[config.mk]
export PLATFORM = asap7
export DESIGN_NAME = branch_predictor
export DESIGN_NICKNAME = d
export VERILOG_FILES = /design/src/rtl/branch_predictor.sv
export SDC_FILE = /design/constraint.sdc
export NUM_CORES = 1
export LEC_CHECK = 0
export BUFFER_PORTS_ARGS = -buffer_cell BUFx2_ASAP7_75t_R
export CAP_MARGIN = 25
export CORE_UTILIZATION = 58
export CORNER = WC
export CTS_BUF_LIST = BUFx4_ASAP7_75t_R
export CTS_CLUSTER_DIAMETER = 30
export DETAILED_ROUTE_END_ITERATION = 8
export GPL_TIMING_DRIVEN = 0
export PLACE_DENSITY_LB_ADDON = 0.05
export SLEW_MARGIN = 20
export SYNTH_ARGS = -nofsm -noshare
export SYNTH_HDL_FRONTEND = slang
export SYNTH_SLANG_ARGS = --single-unit
[constraint.sdc]
# times in ps, capacitances in fF
create_clock -name clk -period 740 [get_ports clk]
set_input_delay 74 -clock clk [delete_from_list [all_inputs] [get_ports clk]]
set_output_delay 74 -clock clk [all_outputs]
set_load 0.5 [all_outputs]
[src/rtl/branch_predictor.sv]
`timescale 1ns/1ps
// Branch target buffer with saturating direction counters.
// Same-cycle lookup for IF, resolve/update from EX, perf counters.
module branch_predictor #(
  parameter int PC_W    = 16,
  parameter int ENTRIES = 16,
  parameter int CTR_W   = 2,
  parameter int PERF_W  = 16
) (
  input  logic              clk,
  input  logic              rst_n,
  input  logic [PC_W-1:0]   if_pc,
  output logic [PC_W-1:0]   next_pc,
  output logic              pred_taken,
  output logic              pred_hit,
  input  logic              ex_valid,
  input  logic              ex_is_branch,
  input  logic [PC_W-1:0]   ex_pc,
  input  logic              ex_taken,
  input  logic [PC_W-1:0]   ex_target,
  input  logic              ex_pred_taken,
  input  logic [PC_W-1:0]   ex_pred_target,
  output logic              mispredict,
  output logic [PC_W-1:0]   redirect_pc,
  input  logic              flush_tbl,
  input  logic              stall,
  output logic [PERF_W-1:0] branch_cnt,
  output logic [PERF_W-1:0] mispred_cnt
);

  localparam int IDX_W = $clog2(ENTRIES);
  localparam int TAG_W = PC_W - IDX_W - 1;

  localparam logic [CTR_W-1:0] CTR_WT =
    CTR_W'(1 << (CTR_W - 1));
  localparam logic [CTR_W-1:0] CTR_WN =
    CTR_W'((1 << (CTR_W - 1)) - 1);
  localparam logic [PC_W-1:0] PC_INC = PC_W'(2);

  logic             valid_q [ENTRIES];
  logic             valid_d [ENTRIES];
  logic [TAG_W-1:0] tag_q   [ENTRIES];
  logic [TAG_W-1:0] tag_d   [ENTRIES];
  logic [PC_W-1:0]  tgt_q   [ENTRIES];
  logic [PC_W-1:0]  tgt_d   [ENTRIES];
  logic [CTR_W-1:0] ctr_q   [ENTRIES];
  logic [CTR_W-1:0] ctr_d   [ENTRIES];

  logic [PERF_W-1:0] branch_cnt_q;
  logic [PERF_W-1:0] branch_cnt_d;
  logic [PERF_W-1:0] mispred_cnt_q;
  logic [PERF_W-1:0] mispred_cnt_d;

  logic [IDX_W-1:0] rd_idx;
  logic [TAG_W-1:0] rd_tag;
  logic [IDX_W-1:0] wr_idx;
  logic [TAG_W-1:0] wr_tag;
  logic             wr_hit;
  logic             upd;

  assign rd_idx = if_pc[IDX_W:1];
  assign rd_tag = if_pc[PC_W-1:IDX_W+1];
  assign wr_idx = ex_pc[IDX_W:1];
  assign wr_tag = ex_pc[PC_W-1:IDX_W+1];

  // A branch held in reset never resolves, so gate with rst_n.
  assign upd = rst_n & ex_valid & ex_is_branch & ~stall;

  assign wr_hit = valid_q[wr_idx] && (tag_q[wr_idx] == wr_tag);

  // Combinational lookup for the fetch PC
  always_comb begin
    pred_hit   = rst_n && valid_q[rd_idx] &&
                 (tag_q[rd_idx] == rd_tag);
    pred_taken = pred_hit && ctr_q[rd_idx][CTR_W-1];
    next_pc    = pred_taken ? tgt_q[rd_idx] : if_pc + PC_INC;
  end

  // Resolve check against what IF guessed
  always_comb begin
    mispredict  = upd &&
                  ((ex_taken != ex_pred_taken) ||
                   (ex_taken && (ex_target != ex_pred_target)));
    redirect_pc = ex_taken ? ex_target : ex_pc + PC_INC;
  end

  // Table next state: flush wins over a same-cycle update
  always_comb begin
    valid_d = valid_q;
    tag_d   = tag_q;
    tgt_d   = tgt_q;
    ctr_d   = ctr_q;
    if (flush_tbl) begin
      for (int i = 0; i < ENTRIES; i++) begin
        valid_d[i] = 1'b0;
        ctr_d[i]   = CTR_WN;
      end
    end else if (upd) begin
      if (wr_hit) begin
        if (ex_taken) begin
          tgt_d[wr_idx] = ex_target;
          if (ctr_q[wr_idx] != {CTR_W{1'b1}})
            ctr_d[wr_idx] = ctr_q[wr_idx] + CTR_W'(1);
        end else if (ctr_q[wr_idx] != '0) begin
          ctr_d[wr_idx] = ctr_q[wr_idx] - CTR_W'(1);
        end
      end else if (ex_taken) begin
        valid_d[wr_idx] = 1'b1;
        tag_d[wr_idx]   = wr_tag;
        tgt_d[wr_idx]   = ex_target;
        ctr_d[wr_idx]   = CTR_WT;
      end
    end
  end

  // Saturating perf counters
  always_comb begin
    branch_cnt_d  = branch_cnt_q;
    mispred_cnt_d = mispred_cnt_q;
    if (upd && (branch_cnt_q != {PERF_W{1'b1}}))
      branch_cnt_d = branch_cnt_q + PERF_W'(1);
    if (mispredict && (mispred_cnt_q != {PERF_W{1'b1}}))
      mispred_cnt_d = mispred_cnt_q + PERF_W'(1);
  end

  // Table state registers
  always_ff @(posedge clk or negedge rst_n) begin
    if (!rst_n) begin
      for (int i = 0; i < ENTRIES; i++) begin
        valid_q[i] <= 1'b0;
        tag_q[i]   <= '0;
        tgt_q[i]   <= '0;
        ctr_q[i]   <= CTR_WN;
      end
    end else begin
      valid_q <= valid_d;
      tag_q   <= tag_d;
      tgt_q   <= tgt_d;
      ctr_q   <= ctr_d;
    end
  end

  // Perf counter registers
  always_ff @(posedge clk or negedge rst_n) begin
    if (!rst_n) begin
      branch_cnt_q  <= '0;
      mispred_cnt_q <= '0;
    end else begin
      branch_cnt_q  <= branch_cnt_d;
      mispred_cnt_q <= mispred_cnt_d;
    end
  end

  assign branch_cnt  = branch_cnt_q;
  assign mispred_cnt = mispred_cnt_q;

endmodule
== Word level (Yosys, flattened, before mapping) ==
Cells that the tools add are included.

* Register bits: 512
* Output and inout port bits: 67
* Word-level logic and storage cells: 161

* Multiplexer cells: 46
* Add/sub/neg operators: 6
* Equal/unequal tests: 9
* Bitwise logic cells: 12
* Order comparisons: 3
* Reduce and logical (&&, ||, !) cells: 19

{| class="wikitable"
|+ Operators by type and width
! kind !! number
|-
| bitwise mux 256 bit || 1
|-
| 2-to-1 mux 32 bit || 7
|-
| bitwise mux 176 bit || 1
|-
| 2-to-1 mux 16 bit || 9
|-
| binary-select mux 11 bit (select 4 bit) || 2
|-
| binary-select mux 16 bit (select 4 bit) || 1
|-
| bitwise mux 32 bit || 2
|-
| demux 16 bit (select 4 bit) || 1
|-
| 2-to-1 mux 11 bit || 5
|-
| demux 11 bit (select 4 bit) || 1
|-
| adder 16 x 1 -> 16 bit (second input constant) || 2
|-
| adder 16 x 2 -> 16 bit (second input constant) || 2
|-
| inequality test 16 bit (second input constant) || 2
|-
| bitwise OR 16 bit || 2
|-
| equality test 11 bit || 2
|-
| bitwise AND 16 bit || 1
|-
| binary-select mux 2 bit (select 4 bit) || 2
|-
| inequality test 16 bit || 1
|-
| inverter 16 bit || 1
|-
| >= comparator 5 bit (second input constant) || 2
|-
| 2-to-1 mux 2 bit || 5
|-
| inverter 4 -> 5 bit || 2
|-
| logical AND 1 bit || 9
|-
| binary-select mux 1 bit (select 4 bit) || 2
|-
| other kinds (16) || 30
|}

== Logic depth before layout (Yosys ltp) ==
Gate-level depths: netlist (run 1).

* Word-level depth: 11
* Depth in mapped cells: 15

== Worst setup path before layout (run 1) ==
Ideal clock, no wire load.

* Path type: input-to-output
* Start point: input if_pc[2]
* End point: output next_pc[4]
* Data arrival time: 665.0 ps
* Stages: 12
* Data required time: 666.0 ps
* Path slack: 1.0 ps
* Cell sequence: BUFx2 INVx2 AND2x2 BUFx2 AO32x1 OA211x2 OR5x1 OR3x1 OR5x1 OR5x1 OA21x2 OR3x1

* Cells in the longest elaborated chain, start to end: 8

{| class="wikitable"
|+ RTL lines
! what !! line !! text
|-
| from (decl) || 12 || <nowiki>input logic [PC_W-1:0] if_pc,</nowiki>
|-
| inverter 4 -> 5 bit (not written as such) || - ||
|-
| binary-select mux 11 bit (select 4 bit) or binary-select mux 1 bit (select 4 bit) (tied branches) || 74, 73 ||
|-
| 2-to-1 mux 11 bit (not written as such) or 2-to-1 mux 1 bit (tied branches) (2 in series) || 74, 73 ||
|-
| equality test 11 bit or logical AND 1 bit (tied branches) || 74, 73 ||
|-
| logical AND 1 bit || 73 || <nowiki>pred_hit = rst_n && valid_q[rd_idx] &&</nowiki>
|-
| logical AND 1 bit || 75 || <nowiki>pred_taken = pred_hit && ctr_q[rd_idx][CTR_W-1];</nowiki>
|-
| 2-to-1 mux 16 bit (*) || 76 || <nowiki>next_pc = pred_taken ? tgt_q[rd_idx] : if_pc + PC_INC;</nowiki>
|-
| to (decl) || 13 || <nowiki>output logic [PC_W-1:0] next_pc,</nowiki>
|}

Mark *: on every way between the ends. The rest lies on a longest branch, timed or not. The select of a mux whose other input is x is not followed.

== Worst setup path after layout (run 1) ==
* Start point: register tag_q[39] (netlist name)
* End point: output next_pc[1]

* Cells in the longest elaborated chain, start to end: 7

{| class="wikitable"
|+ RTL lines
! what !! line !! text
|-
| from (decl) || 42 || <nowiki>logic [TAG_W-1:0] tag_q [ENTRIES];</nowiki>
|-
| from (signal assigned) || 137 || <nowiki>tag_q <= tag_d;</nowiki>
|-
| binary-select mux 11 bit (select 4 bit) || 74 || <nowiki>(tag_q[rd_idx] == rd_tag);</nowiki>
|-
| 2-to-1 mux 11 bit (not written as such) (2 in series) || 74 ||
|-
| equality test 11 bit || 74 ||
|-
| logical AND 1 bit || 73 ||
|-
| logical AND 1 bit || 75 ||
|-
| 2-to-1 mux 16 bit || 76 ||
|}

Every way passes these cells. The select of a mux whose other input is x is not followed.

==> results of run 1 <==
==> layout make-up <==
cell class                 instances  area, um2
sequential                       512        194
fill                            4516        248
multi-input combinational       2371        236
tap                              261       7.61
clock buffer                     127       13.0
inverter                         327       14.4
timing repair buffer             270       26.9
tie                              512       22.4
buffer                           332       29.4
clock inverter                    35       2.25
==> what timing repair did <==
item / in CTS / in global routing
pin swaps: 23 / 21
gates resized for setup: 90 / 216
setup buffers: 22 / 55
hold buffers: 47 / 5
cloned: 9 / 15
setup endpoints to repair: 173 / 208
hold endpoints to repair: 289 / 16
==> synth_stat cells (6+ instances only) <==
library cell,number
XOR2x2,15
OAI22x1,6
BUFx2,294
OA33x2,17
DFFASRHQNx1,512
NOR3x1,10
XNOR2x2,49
OR3x1,106
OR5x1,14
AOI21x1,20
INVx1,323
AO33x2,17
NAND3x1,10
AO21x1,552
NAND2x1,353
AO221x1,8
OAI21x1,33
AO32x1,32
OR4x1,40
AOI211x1,7
OA21x2,67
AND3x1,93
AND4x1,32
AO22x1,8
NOR2x1,476
OR2x2,27
OA211x2,258
BUFx3,31
AND2x2,101
==> power groups by stage <==
stage	logic (mW)	clock network (mW)	registers, mW
2_1_floorplan	0.220	0	0.635
3_3_place_gp	0.291	0	0.661
3_5_place_dp	0.299	0	0.641
4_1_cts	0.307	0.498	0.627
5_1_grt	0.327	0.523	0.631
6_report	0.318	0.501	0.629
==> per-stage QoR <==
| stage | setup WS, ps | total power [mW] | instance area (um2) | hold WS, ps | TNS [ps] |
|---|---|---|---|---|---|
| floorplan | 1.04 | 0.855 | 488 | 31.2 | 0 |
| global placement | -1865 | 0.952 | 503 | 88.6 | -1450440 |
| detailed placement | -202 | 0.939 | 508 | 85.4 | -19707 |
| CTS | -166 | 1.43 | 531 | 0.721 | -3033 |
| global route | -191 | 1.48 | 546 | 3.19 | -5230 |
| finish | -175 | 1.45 | 546 | 19.3 | -4927 |
==> layer usage <==
metal  global-route usage  up-vias
M7                0.00162        -
M6                0.00142        6
M5                 0.0651       30
M4                 0.0704      611
M3                  0.396     4277
M2                  0.423    21500
M1                      -    13200
==> cell families (layout without fill, tap and decap cells) <==
kind of cell / Yosys count / count (layout) / share of synthesized area
AND/OR/NAND/NOR: 1272 / 1272 / 0.246
buffers and inverters: 662 / 1091 / 0.0863
flip-flops: 512 / 512 / 0.417
XOR/XNOR: 64 / 64 / 0.0221
other: 1 / 512 / 0.0000940
AO/OA/AOI/OAI: 1035 / 1035 / 0.228
==> registers in the layout (all words and copies together) (netlist names) <==
signal and count:
tgt_q 256, branch_cnt 16, ctr_q 32, valid_q 16, mispred_cnt 16, tag_q 176
==> cells in the final DEF, fill, tap and decap left out, drive strengths merged, types with 14 or more instances in the layout <==
cell type / instances
BUF: 729
AO21: 552
DFFASRHQN: 512
TIEHI: 512
NOR2: 476
INV: 362
NAND2: 355
OA211: 258
OR3: 106
AND2: 104
AND3: 93
OA21: 67
XNOR2: 49
OR4: 40
OAI21: 33
AND4: 32
AO32: 32
OR2: 27
AOI21: 20
OA33: 17
AO33: 17
XOR2: 15
OR5: 14
==> worst max-delay path, cell delays in order, from the launching register on <==
cell,delay [ps]
DFFASRHQNx1,103
NOR2x1,23
AO21x1,34
AO32x1,62
OA211x2,60
OR5x1,63
OR3x1,44
OR5x1,73
OR5x1,85
OR3x1,62
OA21x2,33
BUFx3,27
==> worst max-delay path by stage <==
stage	to	start	slack (ps)	cells past startpoint
after CTS	next_pc[4]	tag_q[39]$_DFFE_PN0P_	-166	11
after global placement	mispred_cnt[14]$_DFFE_PN0P_	rst_n	-1865	10
final	next_pc[1]	tag_q[39]$_DFFE_PN0P_	-175	11
after global routing	next_pc[4]	tag_q[39]$_DFFE_PN0P_	-191	11
after floorplan	next_pc[4]	if_pc[2]	1	12
after detailed placement	next_pc[4]	if_pc[3]	-202	14
==> key figures, run 1 <==
Run status
  – Status: finished, violations left
  – Failing checks: negative setup slack

STA
  – Max Freq: 1090 MHz
  – Period utilisation layout: 1.24
  – Post-layout min period: 915 ps
  – Final hold violation count: 0
  – Final setup margin: -175 ps
  – Skew final: 18.1 ps
  – Unrepaired setup endpoints after global routing: yes
  – Final Max Slew Viols: 0
  – Rel. slew slack: 0.491
  – Final setup vio count: 212
  – Worst slew pin tran: 163 ps

Final layout
  – N_diodes: 0
  – Post-Route Utilization: 0.687
  – Area Growth Syn to Fin: 17.3%
  – Fraction of layout cells with a size suffix above 1: 0.313
  – Layout net count: 4492
  – Non-Filler Instances: 4747

Clock tree
  – Num CTS Buffers: 94
  – CTS tree: done
  – Worst-path clk slew: 28 ps
  – Root Buffer: BUFx4
  – Clock Latency Late Sink: 174 ps
  – Clock Tree Buf Depth: 3
  – Htree depth: 3
  – Total clock sinks: 512

Pwr
  – Pwr Density: 2650 mW/mm2
  – Sequential share of power: 0.434
  – Clock power frac: 0.346
  – Cell-internal power: 0.985 mW
  – P_sw: 0.458 mW
  – Leakage power: 5990 nW
  – Maximum VDD drop: 1.10 mV
  – Switching Share: 0.316
  – Comb power frac: 0.220

Worst hold path
  – HP Class: input pin to flop
  – Worst hold start: flush_tbl
  – Hold depth: 4
  – WHS Endpoint: ctr_q[6]$_DFFE_PN1P_

Die
  – Die Width: 30.3 um
  – DIE AREA: 920 um2
  – Initial Util: 0.586
  – Top Ports: 139
  – Core ar.: 795 um2
  – Chip Height: 30.3 um
  – Row cnt: 104

Worst setup path
  – CP Capture Type: output port
  – R2R Path End: tag_q[79]$_DFFE_PN0P_
  – RR Startpoint: tag_q[87]$_DFFE_PN0P_
  – CP Data Arrival Time: 841 ps
  – Crit path launch type: flop
  – Reg-to-reg slack, setup: -27 ps
  – Required time of the critical path: 666 ps
  – CP max FO: 3
  – Crit path kind: flop to output port
  – R2R depth: 13

Synthesis
  – #FFs+latches synth: 512
  – Post-synth top flop: DFFASRHQNx1
  – Post-synth top area share: 0.417
  – Async SR Flop Fraction: 1.00
  – Syn Area/Cell: 0.131 um2
  – Post-synth cell types: 45
  – Mapped Cells: 3546
  – Ranking of synthesized cells by area: DFFASRHQNx1, AO21x1, NOR2x1
  – Cell Area, Synth: 465 um2
  – Leading area contributor after synthesis: DFFASRHQNx1
  – Sequential cell area fraction in the yosys report: 0.417
  – Synth warn: 1

Place
  – Placer Congestion: 0.700
  – Placed cell count: 4437
  – Port Buffer Count: 109
  – Final HPWL DP: 11000 um

Detailed routing
  – DRC errors left: 0
  – WL M3: 7520 um
  – Vias post-DR: 39.7k
  – Number of DRC markers in iteration 0: 1195
  – Wire per inst: 3.26 um
  – Antenna-violating nets left: 0
  – Drt via density: 8.36
  – Wire length on M4: 2640 um
  – Total Wirelength: 15500 um
  – 1st-pass router iterations: 8
  – DRT M2 WL: 4460 um
  – Top Metal Used: M7

Global route
  – Largest net degree at the start of global routing: 59
  – GRT Total Usage: 0.194
  – First-pass GRT wire length: 21400 um
  – Number of global-route vias before repair: 33.1k
  – Total global routing overflow: 0

Flow run
  – Max Cap Viol: 0
No activity file was read; power rests on OpenSTA's default activity.
==> run 2: changes to the inputs <==
--- a/config.mk
+++ b/config.mk
@@ -13,7 +13,7 @@
 export CTS_CLUSTER_DIAMETER = 30
 export DETAILED_ROUTE_END_ITERATION = 8
 export GPL_TIMING_DRIVEN = 0
-export PLACE_DENSITY_LB_ADDON = 0.05
+export PLACE_DENSITY = 0.87
 export SLEW_MARGIN = 20
 export SYNTH_ARGS = -nofsm -noshare
 export SYNTH_HDL_FRONTEND = slang
==> run 2 against run 1 <==
The run still ends with negative setup slack unresolved. Final area is 1.0% lower. First-iteration DRC count grew 12%. Clock power down 4.0%. Critical path type unchanged. Highest routed layer unchanged.
==> key figures, run 2 (synthesis results as in run 1) <==
Clock tree
  – Clock Latency Late Sink: 173 ps
  – Htree depth: 3
  – Num CTS Buffers: 91
  – Total clock sinks: 512
  – Worst-path clk slew: 30 ps
  – CTS tree: done
  – Root Buffer: BUFx4
  – Clock Tree Buf Depth: 3

Final layout
  – Biggest register: tgt_q
  – Cell area after layout: 540 um2
  – Top Registers: tgt_q x256, tag_q x176, ctr_q x32
  – Area Growth Syn to Fin: 16.1%
  – Layout net count: 4459
  – Most frequent cells in the layout: AO21x1, DFFASRHQNx1, TIEHIx1, BUFx2, NOR2x1
  – N_diodes: 0
  – Commonest non-fill, non-tap cell in the layout: AO21x1
  – Fraction of layout cells with a size suffix above 1: 0.303
  – Post-Route Utilization: 0.680
  – Non-Filler Instances: 4702
  – Number of flip-flops in the largest register: 256

Detailed routing
  – Total Wirelength: 14900 um
  – DRC errors left: 0
  – WL M3: 7100 um
  – Wire length on M4: 3070 um
  – Wire per inst: 3.17 um
  – Number of DRC markers in iteration 0: 1340
  – 1st-pass router iterations: 6
  – DRT M2 WL: 3720 um
  – Antenna-violating nets left: 0
  – Vias post-DR: 39.8k
  – Drt via density: 8.47

Global route
  – First-pass GRT wire length: 20800 um
  – Largest net degree at the start of global routing: 60
  – Number of global-route vias before repair: 33.6k
  – GRT Total Usage: 0.186
  – Total global routing overflow: 0

Worst setup path
  – CP max FO: 3
  – CP Data Arrival Time: 833 ps
  – Slowest CP cell: DFFASRHQNx1
  – Crit path launch type: flop
  – Cell mode on critical path: OR5x1
  – Slowest Stage Delay on Critical Path: 93 ps
  – Crit path max-delay family: simple AND/OR/NAND/NOR gates
  – Crit path kind: flop to output port
  – CP Capture Type: output port
  – CP Buf/Inv Count: 2
  – Required time of the critical path: 666 ps
  – Crit-path cells: INVx1, OA21x2, AO32x1, OA211x2, OR5x1, OR3x1, OR5x1, OR5x1, OA21x2, OR3x1, BUFx3

Place
  – Port Buffer Count: 109
  – Cell Area, Placed: 507 um2
  – Worst slack at placement: -216 ps
  – Final HPWL DP: 10600 um
  – Placer Congestion: 0.693
  – Placed cell count: 4436

STA
  – Unrepaired setup endpoints after global routing: yes
  – Final setup margin: -167 ps
  – Rel. slew slack: 0.522
  – Period utilisation layout: 1.23
  – Skew final: 15.0 ps
  – Max Freq: 1100 MHz
  – Final setup vio count: 119
  – Hold_ws: 10.5 ps
  – Post-layout min period: 907 ps
  – Final Max Slew Viols: 0
  – Final hold violation count: 0
  – Worst slew pin tran: 153 ps
  – Setup TNS: -3094 ps

Die
  – Initial Util: 0.586
  – Die Width: 30.3 um
  – Row cnt: 104
  – DIE AREA: 920 um2
  – Top Ports: 139
  – Chip Height: 30.3 um
  – Core ar.: 795 um2

Pwr
  – Pwr Density: 2640 mW/mm2
  – Total power: 1.43 mW
  – Leakage power: 5810 nW
  – Maximum VDD drop: 1.23 mV

Run status
  – Failing checks: negative setup slack
  – Status: finished, violations left

Worst hold path
  – HP Class: input pin to flop

Flow run
  – Max Cap Viol: 0
[run 2: cell count changes in the layout (fill, tap and decap cells not counted), sizes merged]
cell,previous run,this run
BUF,729,694
INV,362,352
[run 2: path summary, 6_finish.rpt]
path | start | end | slack [ps] | depth (start not counted)
hold / removal | ex_pc[13] | tag_q[19]$_DFFE_PN0P_ | 10 | 3
max in group asynchronous | rst_n | tgt_q[54]$_DFFE_PN0P_ | 508 | 8
min in group asynchronous | rst_n | ctr_q[27]$_DFFE_PN0P_ | 19 | 5
setup reg to reg | tag_q[103]$_DFFE_PN0P_ | tag_q[146]$_DFFE_PN0P_ | -14 | 13
hold reg to reg | branch_cnt[14]$_DFFE_PN0P_ | branch_cnt[15]$_DFFE_PN0P_ | 78 | 1
setup / recovery | tag_q[127]$_DFFE_PN0P_ | next_pc[4] | -167 | 11
[run 2: per-layer routing]
layer | up-vias | track usage | part of all wire
M1 | 13100 | - | -
M5 | 48 | 0.0723 | 0.065
M7 | - | 0.000841 | 0.00047
M2 | 20700 | 0.387 | 0.25
M4 | 841 | 0.0874 | 0.21
M6 | 2 | 0.0000674 | 0.0026
M3 | 5061 | 0.373 | 0.48
[run 2: cell type report]
type | instances | area, um2
Fill cell | 3895 | 254
Multi-Input combinational cell | 2371 | 235
Sequential cell | 512 | 194
Buffer | 333 | 28.7
Timing Repair Buffer | 239 | 23.8
Tie cell | 512 | 22.4
Inverter | 327 | 14.4
Clock buffer | 122 | 12.5
Tap cell | 261 | 7.61
Clock inverter | 25 | 1.62
[run 2: what timing repair did]
item,CTS,global route
hold buffers,47,6
setup endpoints to repair,136,217
hold endpoints to repair,273,66
cloned,13,6
setup buffers,25,26
pin swaps,23,11
[run 2: worst min-delay path, stage by stage]
cell,delay [ps]
BUFx2,34
BUFx2,56
AO21x1,42
[run 2: power by group]
part | switching [mW] | internal (mW)
logic | 0.171 | 0.142
registers | 0.0347 | 0.593
clock network | 0.244 | 0.237
==> run 3: changes to the inputs <==
--- a/config.mk
+++ b/config.mk
@@ -5,15 +5,17 @@
 export SDC_FILE = /design/constraint.sdc
 export NUM_CORES = 1
 export LEC_CHECK = 0
+export ABC_AREA = 1
 export BUFFER_PORTS_ARGS = -buffer_cell BUFx2_ASAP7_75t_R
 export CAP_MARGIN = 25
+export CORE_MARGIN = 2.5
 export CORE_UTILIZATION = 58
 export CORNER = WC
 export CTS_BUF_LIST = BUFx4_ASAP7_75t_R
 export CTS_CLUSTER_DIAMETER = 30
 export DETAILED_ROUTE_END_ITERATION = 8
 export GPL_TIMING_DRIVEN = 0
-export PLACE_DENSITY = 0.87
+export PLACE_DENSITY = 0.86
 export SLEW_MARGIN = 20
 export SYNTH_ARGS = -nofsm -noshare
 export SYNTH_HDL_FRONTEND = slang
==> run 3 against run 2 <==
The flow still finishes with violations (negative setup slack). Critical path type is now input pin to output port. Clock-buffer cell count increased by 3. Largest cell class unchanged. Critical path depth is 6 higher. Global-route usage is 2.4 points lower. Sequential power shrank 30%.
==> key figures, run 3 <==
Synthesis
  – Leading area contributor after synthesis: DFFASRHQNx1
  – Syn Area/Cell: 0.125 um2
  – Cell Area, Synth: 517 um2
  – Commonest cells post-synth: INVx1, AO21x1, DFFASRHQNx1, NOR2x1, AND3x1
  – Most common cell in the netlist: INVx1
  – Post-synth top area share: 0.376
  – Ranking of synthesized cells by area: DFFASRHQNx1, AO21x1, NOR2x1
  – Post-synth top flop: DFFASRHQNx1
  – Async SR Flop Fraction: 1.00
  – Post-synth cell types: 46
  – Sequential cell area fraction in the yosys report: 0.376
  – Synth warn: 1
  – Mapped Cells: 4135
  – #FFs+latches synth: 512

Final layout
  – Number of flip-flops in the largest register: 256
  – Area Growth Syn to Fin: 12.9%
  – Fraction of layout cells with a size suffix above 1: 0.225
  – Biggest register: tgt_q
  – Layout net count: 5033
  – FILL cells: 4479
  – Post-Route Utilization: 0.666
  – Most frequent cells in the layout: INVx1, AO21x1, DFFASRHQNx1, TIEHIx1, NOR2x1
  – N_diodes: 0
  – Top Registers: tgt_q x256, tag_q x176, ctr_q x32
  – Commonest non-fill, non-tap cell in the layout: INVx1

STA
  – Post-layout min period: 848 ps
  – Unrepaired setup endpoints after global routing: yes
  – Final hold violation count: 0
  – Final setup margin: -108 ps
  – Max Freq: 1180 MHz
  – Hold_ws: 11.8 ps
  – Period utilisation layout: 1.15
  – Skew final: 20.0 ps
  – Final setup vio count: 18
  – Worst slew pin tran: 214 ps
  – Final Max Slew Viols: 0
  – Rel. slew slack: 0.332

Clock tree
  – Htree depth: 3
  – Total clock sinks: 512
  – Clock Latency Late Sink: 181 ps
  – CTS tree: done
  – Clock Tree Buf Depth: 3
  – Worst-path clk slew: 29 ps
  – Num CTS Buffers: 93
  – Root Buffer: BUFx4

Worst setup path
  – Crit path launch type: input pin
  – CP max FO: 8
  – Crit path kind: input pin to output port
  – Cell mode on critical path: NOR2x1
  – CP Buf/Inv Count: 5
  – Crit-path cells: BUFx2, INVx1, NOR2x1, INVx1, OAI21x1, OAI21x1, AND3x4, NOR2x2, XOR2x2, NOR2x1, NAND2x1, NOR2x2, NAND3x2, BUFx6f, NOR2x1, NOR2x1, BUFx3
  – Crit path max-delay family: simple AND/OR/NAND/NOR gates
  – CP Data Arrival Time: 774 ps
  – Slowest Stage Delay on Critical Path: 107 ps
  – Required time of the critical path: 666 ps
  – Slowest CP cell: INVx1
  – CP Capture Type: output port

Worst hold path
  – HP Class: input pin to flop

Pwr
  – Leakage power: 6170 nW
  – Pwr Density: 2200 mW/mm2
  – Maximum VDD drop: 1.07 mV
  – Total power: 1.28 mW

Run status
  – Failing checks: negative setup slack
  – Status: finished, violations left

Detailed routing
  – DRC errors left: 0
  – WL M3: 7580 um
  – Drt via density: 8.37
  – Vias post-DR: 44.3k
  – Total Wirelength: 17200 um
  – Number of DRC markers in iteration 0: 1271
  – DRT M2 WL: 4360 um
  – 1st-pass router iterations: 5
  – Wire length on M4: 4380 um
  – Wire per inst: 3.24 um
  – Antenna-violating nets left: 0
  – Top Metal Used: M6

Global route
  – Largest net degree at the start of global routing: 60
  – Number of global-route vias before repair: 37.7k
  – First-pass GRT wire length: 23900 um
  – GRT Total Usage: 0.162
  – Total global routing overflow: 0

Place
  – Final HPWL DP: 12700 um
  – Worst slack at placement: -168 ps
  – Placer Congestion: 0.681
  – Port Buffer Count: 112

Die
  – Die Width: 34.8 um
  – Core ar.: 876 um2
  – Row cnt: 109
  – DIE AREA: 0.00121 mm2
  – Chip Height: 34.8 um
  – Top Ports: 139
  – Initial Util: 0.590

Flow run
  – Max Cap Viol: 0
run 3: cell count changes in the layout (fill, tap and decap cells not counted), moves of 39 or more:
cell     change
OR4x1       -39
OR3x1       -80
OA21x2     +182
AND2x2      -48
NAND2x1     -91
AND3x1     +208
INVx1      +322
OAI21x1    +239
OA211x2    -255
AO221x1     +45
AOI22x1     +41
AOI21x1    +125
run 3: worst paths after layout:
kind | from | to | slack (ps) | depth (start not counted)
worst max register to register | tag_q[102]$_DFFE_PN0P_ | ctr_q[16]$_DFFE_PN1P_ | 9 | 19
worst max-delay path | if_pc[2] | next_pc[0] | -108 | 17
max in group asynchronous | rst_n | tgt_q[61]$_DFFE_PN0P_ | 466 | 7
worst min register to register | mispred_cnt[15]$_DFFE_PN0P_ | mispred_cnt[15]$_DFFE_PN0P_ | 84 | 1
worst min-delay path | ex_pc[13] | tag_q[8]$_DFFE_PN0P_ | 12 | 4
min in group asynchronous | rst_n | tag_q[111]$_DFFE_PN0P_ | 25 | 5
run 3: repair_timing:
item,CTS,global route
hold buffers,50,16
resized for setup,39,12
cloned,1,0
setup buffers,18,13
endpoints found under the hold margin,304,59
pin swaps,8,12
setup endpoints to repair,21,20
run 3: worst reg2reg max path, stage by stage, from the launching register on:
cell	delay, ps
DFFASRHQNx1	96
BUFx2	39
BUFx2	29
NOR2x1	25
INVx1	21
AOI21x1	21
OAI21x1	19
NAND2x1	45
OAI21x1	31
NAND2x1	32
NOR2x1	26
INVx1	21
NOR2x1	22
NAND3x1	36
BUFx6f	49
OAI21x1	28
NOR2x2	47
BUFx12f	52
NAND2x2	28
OAI21x1	22
run 3: routing by layer:
metal | up-vias | GRT usage
M2 | 22800 | 0.345
M1 | 14600 | -
M6 | 0 | 0.00145
M5 | 76 | 0.0445
M4 | 789 | 0.111
M7 | - | 0
M3 | 5968 | 0.302
run 3: report_power, final:
group / internal, mW / switching, mW
clock: 0.245 / 0.259
sequential: 0.426 / 0.0163
combinational: 0.120 / 0.208
total: 0.792 / 0.483
run 3: per-stage QoR:
step                      TNS [ps]  instance area [um2]  std cells
final                        -1688                  583       5297
after global routing         -2153                  583       5297
after CTS                    -1398                  581       5268
after detailed placement     -5191                  559       5041
after global placement    -1449820                  555       5031
after floorplan                  0                  539       4646
run 3: cells by family after synthesis:
kind of cell,count (synthesis),synth area share
DFF,512,0.376
xor gates and xnor gates,50,0.0155
AOI/OAI and AO/OA,1387,0.285
and+or+nand+nor,1193,0.214
buffers and inverters,992,0.110
other,1,0.0000847
run 3: area by class of cell:
| class | count | area [um2] | share of cell area |
|---|---|---|---|
| Multi-Input combinational cell | 2630 | 266 | 0.457 |
| Sequential cell | 512 | 194 | 0.333 |
| Inverter | 668 | 29.7 | 0.0509 |
| Clock buffer | 125 | 12.8 | 0.0219 |
| Clock inverter | 33 | 2.16 | 0.00370 |
| Timing Repair Buffer | 220 | 20.0 | 0.0343 |
| Tap cell | 273 | 7.96 | 0.0137 |
| Tie cell | 512 | 22.4 | 0.0384 |
| Buffer | 324 | 27.7 | 0.0474 |
